--- config.mk ---
export PLATFORM = ihp-sg13g2
export DESIGN_NAME = gate_sequencer_flat
export DESIGN_NICKNAME = d
export VERILOG_FILES = /design/src/rtl/gate_sequencer_if.sv /design/src/rtl/gate_sequencer.sv /design/src/flat_wrapper.sv
export SDC_FILE = /design/constraint.sdc
export NUM_CORES = 1
export LEC_CHECK = 0
export BUFFER_PORTS_ARGS = -buffer_cell sg13g2_buf_2
export CAP_MARGIN = 25
export CORE_MARGIN = 22
export CORE_UTILIZATION = 54
export CTS_CLUSTER_SIZE = 7
export DETAILED_ROUTE_END_ITERATION = 10
export GPL_TIMING_DRIVEN = 0
export PLACE_DENSITY = 0.86
export REMOVE_ABC_BUFFERS = 1
export SYNTH_ARGS = -nofsm -noshare
export SYNTH_HDL_FRONTEND = slang
export SYNTH_SLANG_ARGS = --single-unit
--- constraint.sdc ---
create_clock -name eclk -period 3.3 [get_ports eclk]
set_clock_uncertainty 0.2 [all_clocks]
set_input_delay 0.495 -clock eclk [delete_from_list [all_inputs] [get_ports eclk]]
set_output_delay 0.495 -clock eclk [all_outputs]
set_load 0.01 [all_outputs]
--- src/rtl/gate_sequencer_if.sv ---
// Bus between the gate sequencer, the edge counter it gates and the
// downstream consumer of its measurement results.
//
// Result handshake: the sequencer (master) raises valid while result and
// overflow hold a completed measurement. It keeps all three stable until it
// samples valid & ready together on a rising eclk edge. Only that edge
// transfers the result. The consumer (slave) may drive ready at any time,
// and ready has no effect while valid is low.
//
// Counter side: the master drives en_counter. The slave side (the counter)
// returns its running count and its 999-reached flag.
interface gate_sequencer_if #(
  parameter int CNT_W = 11
);
  logic             en_counter;
  logic [CNT_W-1:0] cnt;
  logic             cnt_full;
  logic [CNT_W-1:0] result;
  logic             overflow;
  logic             valid;
  logic             ready;

  modport master (
    output en_counter,
    output result,
    output overflow,
    output valid,
    input  cnt,
    input  cnt_full,
    input  ready
  );

  modport slave (
    input  en_counter,
    input  result,
    input  overflow,
    input  valid,
    output cnt,
    output cnt_full,
    output ready
  );
endinterface

--- src/rtl/gate_sequencer.sv ---
// Measurement sequencer for the edge counter.
// On a start request in IDLE it opens the counter gate for exactly GATE_LEN
// eclk cycles. It then spends one CAPTURE cycle latching the counter's final
// value, while the counter still holds that value with the gate closed. The
// captured result and the overflow flag are presented on a valid/ready
// handshake until the consumer accepts them.
// GATE_LEN must lie in 1..2047 so that it fits the 11-bit gate-cycle counter.
module gate_sequencer #(
  parameter int GATE_LEN = 1000,
  parameter int CNT_W    = 11
) (
  input  logic             eclk,
  input  logic             clr,
  input  logic             start,
  output logic             busy,
  output logic [1:0]       dbg_state_o,
  output logic [10:0]      dbg_gate_cnt_o,
  gate_sequencer_if.master bus
);

  typedef enum logic [1:0] {
    S_IDLE    = 2'd0,
    S_GATE    = 2'd1,
    S_CAPTURE = 2'd2,
    S_HOLD    = 2'd3
  } state_t;

  // Last value of the gate-cycle counter. The counter starts at 0 in the
  // first gate cycle, so reaching GATE_LEN-1 means GATE_LEN cycles are done.
  localparam logic [10:0] GATE_LAST = 11'(GATE_LEN - 1);

  state_t           state_q;
  state_t           state_d;
  logic [10:0]      gate_cnt_q;
  logic [10:0]      gate_cnt_d;
  logic             en_q;
  logic             en_d;
  logic [CNT_W-1:0] result_q;
  logic [CNT_W-1:0] result_d;
  logic             ovf_q;
  logic             ovf_d;
  logic             valid_c;
  logic             busy_c;

  // These events are decoded from the current state only. They feed both the
  // next-state logic and the datapath.
  logic gate_entry;
  logic gate_done;
  logic hs_done;

  assign gate_entry = (state_q == S_IDLE) && start;
  assign gate_done  = (state_q == S_GATE) && (gate_cnt_q == GATE_LAST);
  assign hs_done    = (state_q == S_HOLD) && bus.ready;

  // State register: reset returns to IDLE immediately, even mid-gate.
  always_ff @(posedge eclk or negedge clr) begin
    if (!clr) begin
      state_q <= S_IDLE;
    end else begin
      state_q <= state_d;
    end
  end

  // Next-state logic: start is seen only in IDLE and ready only in HOLD.
  // A start arriving in the same HOLD cycle as ready is therefore dropped.
  always_comb begin
    state_d = state_q;
    unique case (state_q)
      S_IDLE: begin
        if (gate_entry) begin
          state_d = S_GATE;
        end
      end
      S_GATE: begin
        if (gate_done) begin
          state_d = S_CAPTURE;
        end
      end
      S_CAPTURE: begin
        state_d = S_HOLD;
      end
      S_HOLD: begin
        if (hs_done) begin
          state_d = S_IDLE;
        end
      end
      default: begin
        state_d = S_IDLE;
      end
    endcase
  end

  // Output and datapath decode: next values of the registered outputs, plus
  // the flags decoded directly from the state.
  always_comb begin
    valid_c = (state_q == S_HOLD);
    busy_c  = (state_q != S_IDLE);

    // The gate is registered from the next state, so it is high exactly in
    // the cycles where the state register holds GATE.
    en_d = (state_d == S_GATE);

    gate_cnt_d = gate_cnt_q;
    if (gate_entry) begin
      gate_cnt_d = 11'd0;
    end else if (state_q == S_GATE) begin
      gate_cnt_d = gate_cnt_q + 11'd1;
    end

    // The counter still holds its final value during CAPTURE. It clears on
    // the same edge that latches that value here.
    result_d = result_q;
    if (state_q == S_CAPTURE) begin
      result_d = bus.cnt;
    end

    // cnt_full lags the counter by one edge, so it is also watched on the
    // CAPTURE edge. The flag stays sticky until the next gate opens.
    ovf_d = ovf_q;
    if (gate_entry) begin
      ovf_d = 1'b0;
    end else if (((state_q == S_GATE) || (state_q == S_CAPTURE)) && bus.cnt_full) begin
      ovf_d = 1'b1;
    end
  end

  // Registered gate, gate-cycle counter, result and overflow. All of them
  // clear asynchronously on reset.
  always_ff @(posedge eclk or negedge clr) begin
    if (!clr) begin
      en_q       <= 1'b0;
      gate_cnt_q <= 11'd0;
      result_q   <= '0;
      ovf_q      <= 1'b0;
    end else begin
      en_q       <= en_d;
      gate_cnt_q <= gate_cnt_d;
      result_q   <= result_d;
      ovf_q      <= ovf_d;
    end
  end

  assign bus.en_counter = en_q;
  assign bus.result     = result_q;
  assign bus.overflow   = ovf_q;
  assign bus.valid      = valid_c;
  assign busy           = busy_c;

  assign dbg_state_o    = state_q;
  assign dbg_gate_cnt_o = gate_cnt_q;

endmodule
--- src/flat_wrapper.sv ---
// flat-port wrapper written by rule: the top's interface ports become plain ports
module gate_sequencer_flat 
#(
  parameter int GATE_LEN = 1000,
  parameter int CNT_W    = 11
)
  (eclk, clr, start, busy, dbg_state_o, dbg_gate_cnt_o, bus_en_counter, bus_result, bus_overflow, bus_valid, bus_cnt, bus_cnt_full, bus_ready);
  gate_sequencer_if #(.CNT_W(CNT_W)) bus_i ();
  input  logic eclk;
  input  logic clr;
  input  logic start;
  output logic busy;
  output logic [1:0] dbg_state_o;
  output logic [10:0] dbg_gate_cnt_o;
  output wire logic [$bits(bus_i.en_counter)-1:0] bus_en_counter;
  output wire logic [$bits(bus_i.result)-1:0] bus_result;
  output wire logic [$bits(bus_i.overflow)-1:0] bus_overflow;
  output wire logic [$bits(bus_i.valid)-1:0] bus_valid;
  input wire logic [$bits(bus_i.cnt)-1:0] bus_cnt;
  input wire logic [$bits(bus_i.cnt_full)-1:0] bus_cnt_full;
  input wire logic [$bits(bus_i.ready)-1:0] bus_ready;
  assign bus_en_counter = bus_i.en_counter;
  assign bus_result = bus_i.result;
  assign bus_overflow = bus_i.overflow;
  assign bus_valid = bus_i.valid;
  assign bus_i.cnt = bus_cnt;
  assign bus_i.cnt_full = bus_cnt_full;
  assign bus_i.ready = bus_ready;
  gate_sequencer #(.GATE_LEN(GATE_LEN), .CNT_W(CNT_W)) u_core (.eclk(eclk), .clr(clr), .start(start), .busy(busy), .dbg_state_o(dbg_state_o), .dbg_gate_cnt_o(dbg_gate_cnt_o), .bus(bus_i));
endmodule
==> impl_metrics.json, run 1 <==
{
  "drv_cap": 0,
  "grtUsageTotal_pct": 5.22,
  "synthCells": 102,
  "grt_pass1_vias": 939,
  "timing.hold.ws_ns": 0.123,
  "metal2_length_um": 2060,
  "fanout_violations": 0,
  "crit_buf_inv": 3,
  "crit_required_ns": 2.60,
  "cts_max_level": 2,
  "n_antenna_cell": 0,
  "finalCritPeriodShare_pct": 47.0,
  "syn2layout_area_growth_pct": 20.9,
  "wl_um": 4080,
  "wl_metal4_um": 48,
  "hold_violations": 0,
  "p_leak_uw": 0.0890,
  "fillCellCount": 187,
  "antenna_found_initial": 0,
  "root_buffer": "buf_2",
  "p_int_uw": 663,
  "io_buffer_count": 43,
  "seq_power_share_pct": 67.3,
  "final_antenna_net_count": 0,
  "die_x_um": 107,
  "holdBufCountCts": 0,
  "p_switching_uw": 204,
  "cp.arrival_ns": 0.86,
  "tightest_slew_ns": 0.226,
  "floorplan.die_area_um2": 11400,
  "vias": 904,
  "pwr-share-comb_pct": 22.0,
  "place_hpwl_um": 3360,
  "ios": 44,
  "metal3_length_um": 1980,
  "cpPeakStageDelay_ns": 0.21,
  "vdd_drop_max_v": 0.00229,
  "worstPathCellList": "buf_1 -> nor2_1 -> inv_1 -> buf_2",
  "drc_errors": 0,
  "grt_max_degree": 9,
  "syn-cell-area_um2": 2140,
  "yosysWarningCount": 1,
  "critPathKind": "flop to primary output",
  "rrSetupSlack_ns": 1.89,
  "clk_latency_ns": 0.20,
  "cpMaxStageDelayCell": "dfrbpq_1",
  "swShare_pct": 23.5,
  "place.gp.congestion": 0.542,
  "dr.first_iter.drc_count": 45,
  "p_clk_share_pct": 10.7,
  "hold_path.class": "flop to flop",
  "clockBufferDepth": 2,
  "die_h_um": 107,
  "slew_viol_final": 0,
  "finalSetupViolCount": 0,
  "cts_setup_buffers": 0,
  "critPathMaxFanout": 8,
  "fmax_ghz": 0.645,
  "firstDrtPassIters": 4,
  "slew_headroom_pct": 91.0,
  "fin_setup_tns_ns": 0,
  "viasPerCell": 5.83,
  "path_delay_family": "buffers and inverters",
  "rows": 16,
  "multiInputGateArea_um2": 778,
  "status": "finished clean",
  "ys_seq_area_share_pct": 59.6,
  "worstSetupEndpointType": "primary output",
  "fin_crit_ns": 1.55,
  "wl_per_cell_um": 26.3,
  "num_tap_cells": 0,
  "cts_resized": 0,
  "seq_area_um2": 1270,
  "cts_sinks": 26,
  "top_layer_used": "Metal4",
  "drive_above_1_share_pct": 33.5,
  "cts_tree": "done",
  "synth-seq-cells": 26,
  "rsz0062_at_grt": "no",
  "crit_path_start_kind": "flop",
  "power_density_nw_per_um2": 336,
  "nNetsFinal": 171,
  "grt_pass1_wl_um": 6110,
  "grt-ovfl-total": 0,
  "yosys.cell_types.count": 25,
  "cts-buffers-inserted": 5,
  "clk_pin_slew_worst_paths_ns": 0.07,
  "core_region_area_um2": 3770,
  "syn_avg_cell_area_um2": 20.9,
  "start_util_pct": 56.6
}
-- cells in the mapped netlist --
master / number / area (um^2)
dfrbpq_1: 26 / 1270
mux2_1: 12 / 218
nor2_1: 9 / 65.3
inv_1: 6 / 32.7
nand4_1: 5 / 54.4
xor2_1: 5 / 72.6
and2_1: 4 / 36.3
nand2_1: 4 / 29.0
nand2b_1: 4 / 36.3
o21ai_1: 4 / 36.3
and4_1: 3 / 43.5
buf_2: 3 / 27.2
nand3_1: 3 / 27.2
a21oi_1: 2 / 18.1
nand3b_1: 2 / 25.4
a221oi_1: 1 / 14.5
a22oi_1: 1 / 10.8
and3_1: 1 / 12.7
buf_8: 1 / 23.6
mux2_2: 1 / 20.0
nor2b_1: 1 / 9.07
nor2b_2: 1 / 12.7
nor3_1: 1 / 9.07
nor3_2: 1 / 16.3
or2_2: 1 / 10.9
-- final cells by class --
| type | instances | share of cell area [%] |
|---|---|---|
| Timing Repair Buffer | 50 | 17.1 |
| Inverter | 6 | 1.26 |
| Multi-Input combinational cell | 66 | 30.1 |
| Clock buffer | 5 | 1.76 |
| Clock inverter | 2 | 0.422 |
| Sequential cell | 26 | 49.3 |
-- registers in the layout, summed over array words and instances, names as in the netlist --
signal                 count
u_core.bus.result         11
u_core.dbg_gate_cnt_o     11
u_core.dbg_state_o         2
u_core.bus.en_counter      1
u_core.bus.overflow        1
-- power groups by stage --
| stage | logic (uW) | registers (uW) | clock network (uW) |
|---|---|---|---|
| 2_1_floorplan | 85.8 | 597 | 0 |
| 3_3_place_gp | 189 | 585 | 0 |
| 3_5_place_dp | 195 | 590 | 0 |
| 4_1_cts | 197 | 583 | 94.5 |
| 5_1_grt | 212 | 591 | 108 |
| 6_report | 191 | 583 | 92.7 |
-- worst reg2reg max path, delay by kind of cell, from the launching register on --
family                 cells  stage delay [ns]
buffers and inverters      1             0.16
AND/OR/NAND/NOR            3             0.57
multiplexers               1             0.18
flip-flops                 1             0.21
-- path summary, 6_finish.rpt --
check                                                start                                    end  cells past startpoint
max                        u_core.dbg_state_o[1]$_DFF_PN0_                                   busy                      4
min                        u_core.bus.overflow$_DFFE_PN0P_        u_core.bus.overflow$_DFFE_PN0P_                      2
max reg2reg                u_core.dbg_state_o[0]$_DFF_PN0_  u_core.dbg_gate_cnt_o[10]$_DFFE_PN0P_                      5
min reg2reg                u_core.bus.overflow$_DFFE_PN0P_        u_core.bus.overflow$_DFFE_PN0P_                      2
max in group asynchronous                              clr       u_core.bus.result[1]$_DFFE_PN0P_                      3
min in group asynchronous                              clr       u_core.bus.result[8]$_DFFE_PN0P_                      2
-- through the flow --
| stage | area (um^2) | setup WS, ns | total power (uW) | util (%) | std cells |
|---|---|---|---|---|---|
| 6_report | 2580 | 1.75 | 867 | 68.4 | 155 |
| 5_1_grt | 2580 | 1.64 | 912 | 68.4 | 155 |
| 4_1_cts | 2580 | 1.74 | 874 | 68.4 | 155 |
| 3_5_place_dp | 2530 | 1.91 | 786 | 66.9 | 148 |
| 3_3_place_gp | 2470 | 1.93 | 774 | 65.6 | 141 |
| 2_1_floorplan | 2080 | 2.03 | 683 | - | 98 |
-- layer usage --
layer   vias up  global-route usage (%)
Metal5        -                       0
Metal4        0                       0
Metal3       16                    8.49
Metal2      412                    13.0
Metal1      476                       -
-- kinds of logic (layout without fill, tap and decap cells) --
group,count (synthesis),in the layout,share of synthesized area [%]
mux,13,13,11.1
flops,26,26,59.6
simple gates,40,40,18.2
buf+inv,10,63,3.91
compound gates,8,8,3.74
xor+xnor,5,5,3.40
-- placed cells by master, fill, tap and decap left out, types with 2 or more instances in the layout --
cell type  instances
buf_2             48
dfrbpq_1          26
mux2_1            12
nor2_1             9
inv_1              8
buf_1              7
nand4_1            5
xor2_1             5
nand2_1            4
and2_1             4
nand2b_1           4
o21ai_1            4
and4_1             3
nand3_1            3
nand3b_1           2
a21oi_1            2
Power figures use the tool's default switching activity.
==> inputs of run 2 (changes only) <==
Settings changed: CORE_UTILIZATION 54 to 50, PLACE_DENSITY 0.86 to 0.8.
Clock period 3.3 ns to 1.5 ns, I/O delays scaled along.
==> run 2 against run 1 <==
Compared with the run above:
- setup slack worse by 1.6 ns
- largest power group unchanged
- routed wire length is 8.9% higher
- non-clock buffer count is 10 higher
- worst hold slack worse by 0.11 ns
- clock power is 140% higher
- combinational power is 130% higher
- critical endpoint is now u_core.dbg_gate_cnt_o[10]$_DFFE_PN0P_
- final cell count is 6.5% higher
- sequential power is 120% higher
- largest cell class unchanged
- highest routed layer unchanged
==> impl_metrics.json, run 2 (synthesis results as in run 1) <==
{
  "status": "finished clean",
  "critical_path_depth": 5,
  "ios": 44,
  "multiInputGateArea_um2": 778,
  "crit_required_ns": 1.40,
  "num_tap_cells": 0,
  "slew_headroom_pct": 90.8,
  "cp-startpoint": "u_core.dbg_state_o[0]$_DFF_PN0_",
  "syn2layout_area_growth_pct": 28.5,
  "cts_resized": 0,
  "slew_viol_final": 0,
  "clk_latency_ns": 0.21,
  "drc_errors": 0,
  "finalSetupViolCount": 0,
  "grt_max_degree": 9,
  "cts_setup_buffers": 0,
  "fin_setup_tns_ns": 0,
  "fin_crit_ns": 1.39,
  "cts_sinks": 26,
  "cpPeakStageDelay_ns": 0.23,
  "floorplan.die_area_um2": 12000,
  "antenna_found_initial": 0,
  "cp.arrival_ns": 1.29,
  "grt-ovfl-total": 0,
  "crit_end": "u_core.dbg_gate_cnt_o[10]$_DFFE_PN0P_",
  "finalCritPeriodShare_pct": 92.8,
  "pre_cts_ws_ns": 0.134,
  "viasPerCell": 5.99,
  "crit_path_start_kind": "flop",
  "die_h_um": 109,
  "drv_cap": 0,
  "most-common-layout-cells": "48 x buf_2, 26 x dfrbpq_1, 12 x mux2_1",
  "vias": 988,
  "p_int_uw": 1470,
  "seq_area_um2": 1270,
  "die_x_um": 109,
  "hold_path.class": "input port to flop",
  "seq_power_share_pct": 66.1,
  "dr.first_iter.drc_count": 40,
  "rrSetupSlack_ns": 0.11,
  "io_buffer_count": 43,
  "cts-buffers-inserted": 5,
  "rows": 17,
  "wl_um": 4450,
  "swShare_pct": 24.2,
  "p_leak_uw": 0.107,
  "hold_violations": 0,
  "fmax_ghz": 0.718,
  "grt_pass1_vias": 985,
  "power_density_nw_per_um2": 707,
  "reg2regPathDepth": 5,
  "p_clk_share_pct": 11.2,
  "start_util_pct": 51.3,
  "final_common_cell": "buf_2",
  "vdd_drop_max_v": 0.00436,
  "tightest_slew_ns": 0.230,
  "cts_max_level": 2,
  "setup_slack_ns": 0.108,
  "critPathMaxFanout": 8,
  "crit_buf_inv": 1,
  "place.gp.congestion": 0.559,
  "r2r_start": "u_core.dbg_state_o[0]$_DFF_PN0_",
  "final_antenna_net_count": 0,
  "nNetsFinal": 181,
  "worstPathCellList": "buf_1 -> nor2b_2 -> nand3_1 -> nor3_2 -> mux2_1",
  "p_switching_uw": 471,
  "fanout_violations": 0,
  "core_region_area_um2": 4160,
  "cts_tree": "done",
  "root_buffer": "buf_2",
  "firstDrtPassIters": 4,
  "fillCellCount": 209,
  "grtUsageTotal_pct": 5.26,
  "path_delay_family": "simple AND/OR/NAND/NOR gates",
  "clk_pin_slew_worst_paths_ns": 0.08,
  "worstSetupEndpointType": "flop",
  "holdBufCountCts": 3,
  "critPathKind": "flop to flop",
  "cpMaxStageDelayCell": "nor2b_2",
  "r2r-end": "u_core.dbg_gate_cnt_o[10]$_DFFE_PN0P_",
  "hold_path_depth": 2,
  "pwr-share-comb_pct": 22.7,
  "place_hpwl_um": 3400,
  "wl_per_cell_um": 26.9,
  "grt_pass1_wl_um": 6630,
  "n_antenna_cell": 0,
  "drive_above_1_share_pct": 31.5,
  "clockBufferDepth": 2,
  "rsz0062_at_grt": "no"
}
run 2: per-stage QoR:
step / std cells / util, % / hold WS (ns) / total power, uW / area [um^2]
floorplan: 98 / - / 0.0968 / 1500 / 2080
global placement: 141 / 59.4 / 0.0835 / 1710 / 2470
detailed placement: 148 / 60.7 / 0.102 / 1730 / 2530
CTS: 158 / 63.2 / 0.000753 / 1940 / 2630
global route: 165 / 65.9 / 0.00111 / 2030 / 2750
finish: 165 / 65.9 / 0.0101 / 1940 / 2750
run 2: per-layer routing:
| metal | routed length (um) | vias up | GRT usage (%) |
|---|---|---|---|
| Metal1 | - | 496 | - |
| Metal2 | 2370 | 473 | 13.2 |
| Metal3 | 1980 | 19 | 8.42 |
| Metal4 | 95 | 0 | 0 |
| Metal5 | 0 | - | 0 |
run 2: worst min path at each step:
| stage | slack (ns) | endpoint | start |
|---|---|---|---|
| 2_1_floorplan | 0.1 | u_core.bus.overflow$_DFFE_PN0P_ | u_core.bus.overflow$_DFFE_PN0P_ |
| 6_report | 0.01 | u_core.bus.result[1]$_DFFE_PN0P_ | bus_cnt[1] |
| 3_3_place_gp | 0.08 | u_core.bus.overflow$_DFFE_PN0P_ | u_core.bus.overflow$_DFFE_PN0P_ |
| 5_1_grt | 0.001 | u_core.bus.result[1]$_DFFE_PN0P_ | bus_cnt[1] |
| 3_5_place_dp | 0.10 | u_core.bus.overflow$_DFFE_PN0P_ | u_core.bus.overflow$_DFFE_PN0P_ |
| 4_1_cts | 0.0008 | u_core.bus.result[3]$_DFFE_PN0P_ | bus_cnt[3] |
run 2: power groups by stage:
| stage | sequential (uW) | clock [uW] | combinational [uW] |
|---|---|---|---|
| 6_report | 1280 | 218 | 441 |
| 5_1_grt | 1300 | 243 | 484 |
| 4_1_cts | 1280 | 220 | 439 |
| 3_5_place_dp | 1300 | 0 | 431 |
| 3_3_place_gp | 1290 | 0 | 417 |
| 2_1_floorplan | 1310 | 0 | 189 |
run 2: area by class of cell:
class                           instances  share of cell area [%]
Sequential cell                        26                    46.4
Multi-Input combinational cell         66                    28.4
Timing Repair Buffer                   60                    22.0
Clock buffer                            5                    1.65
Inverter                                6                    1.19
Clock inverter                          2                   0.397
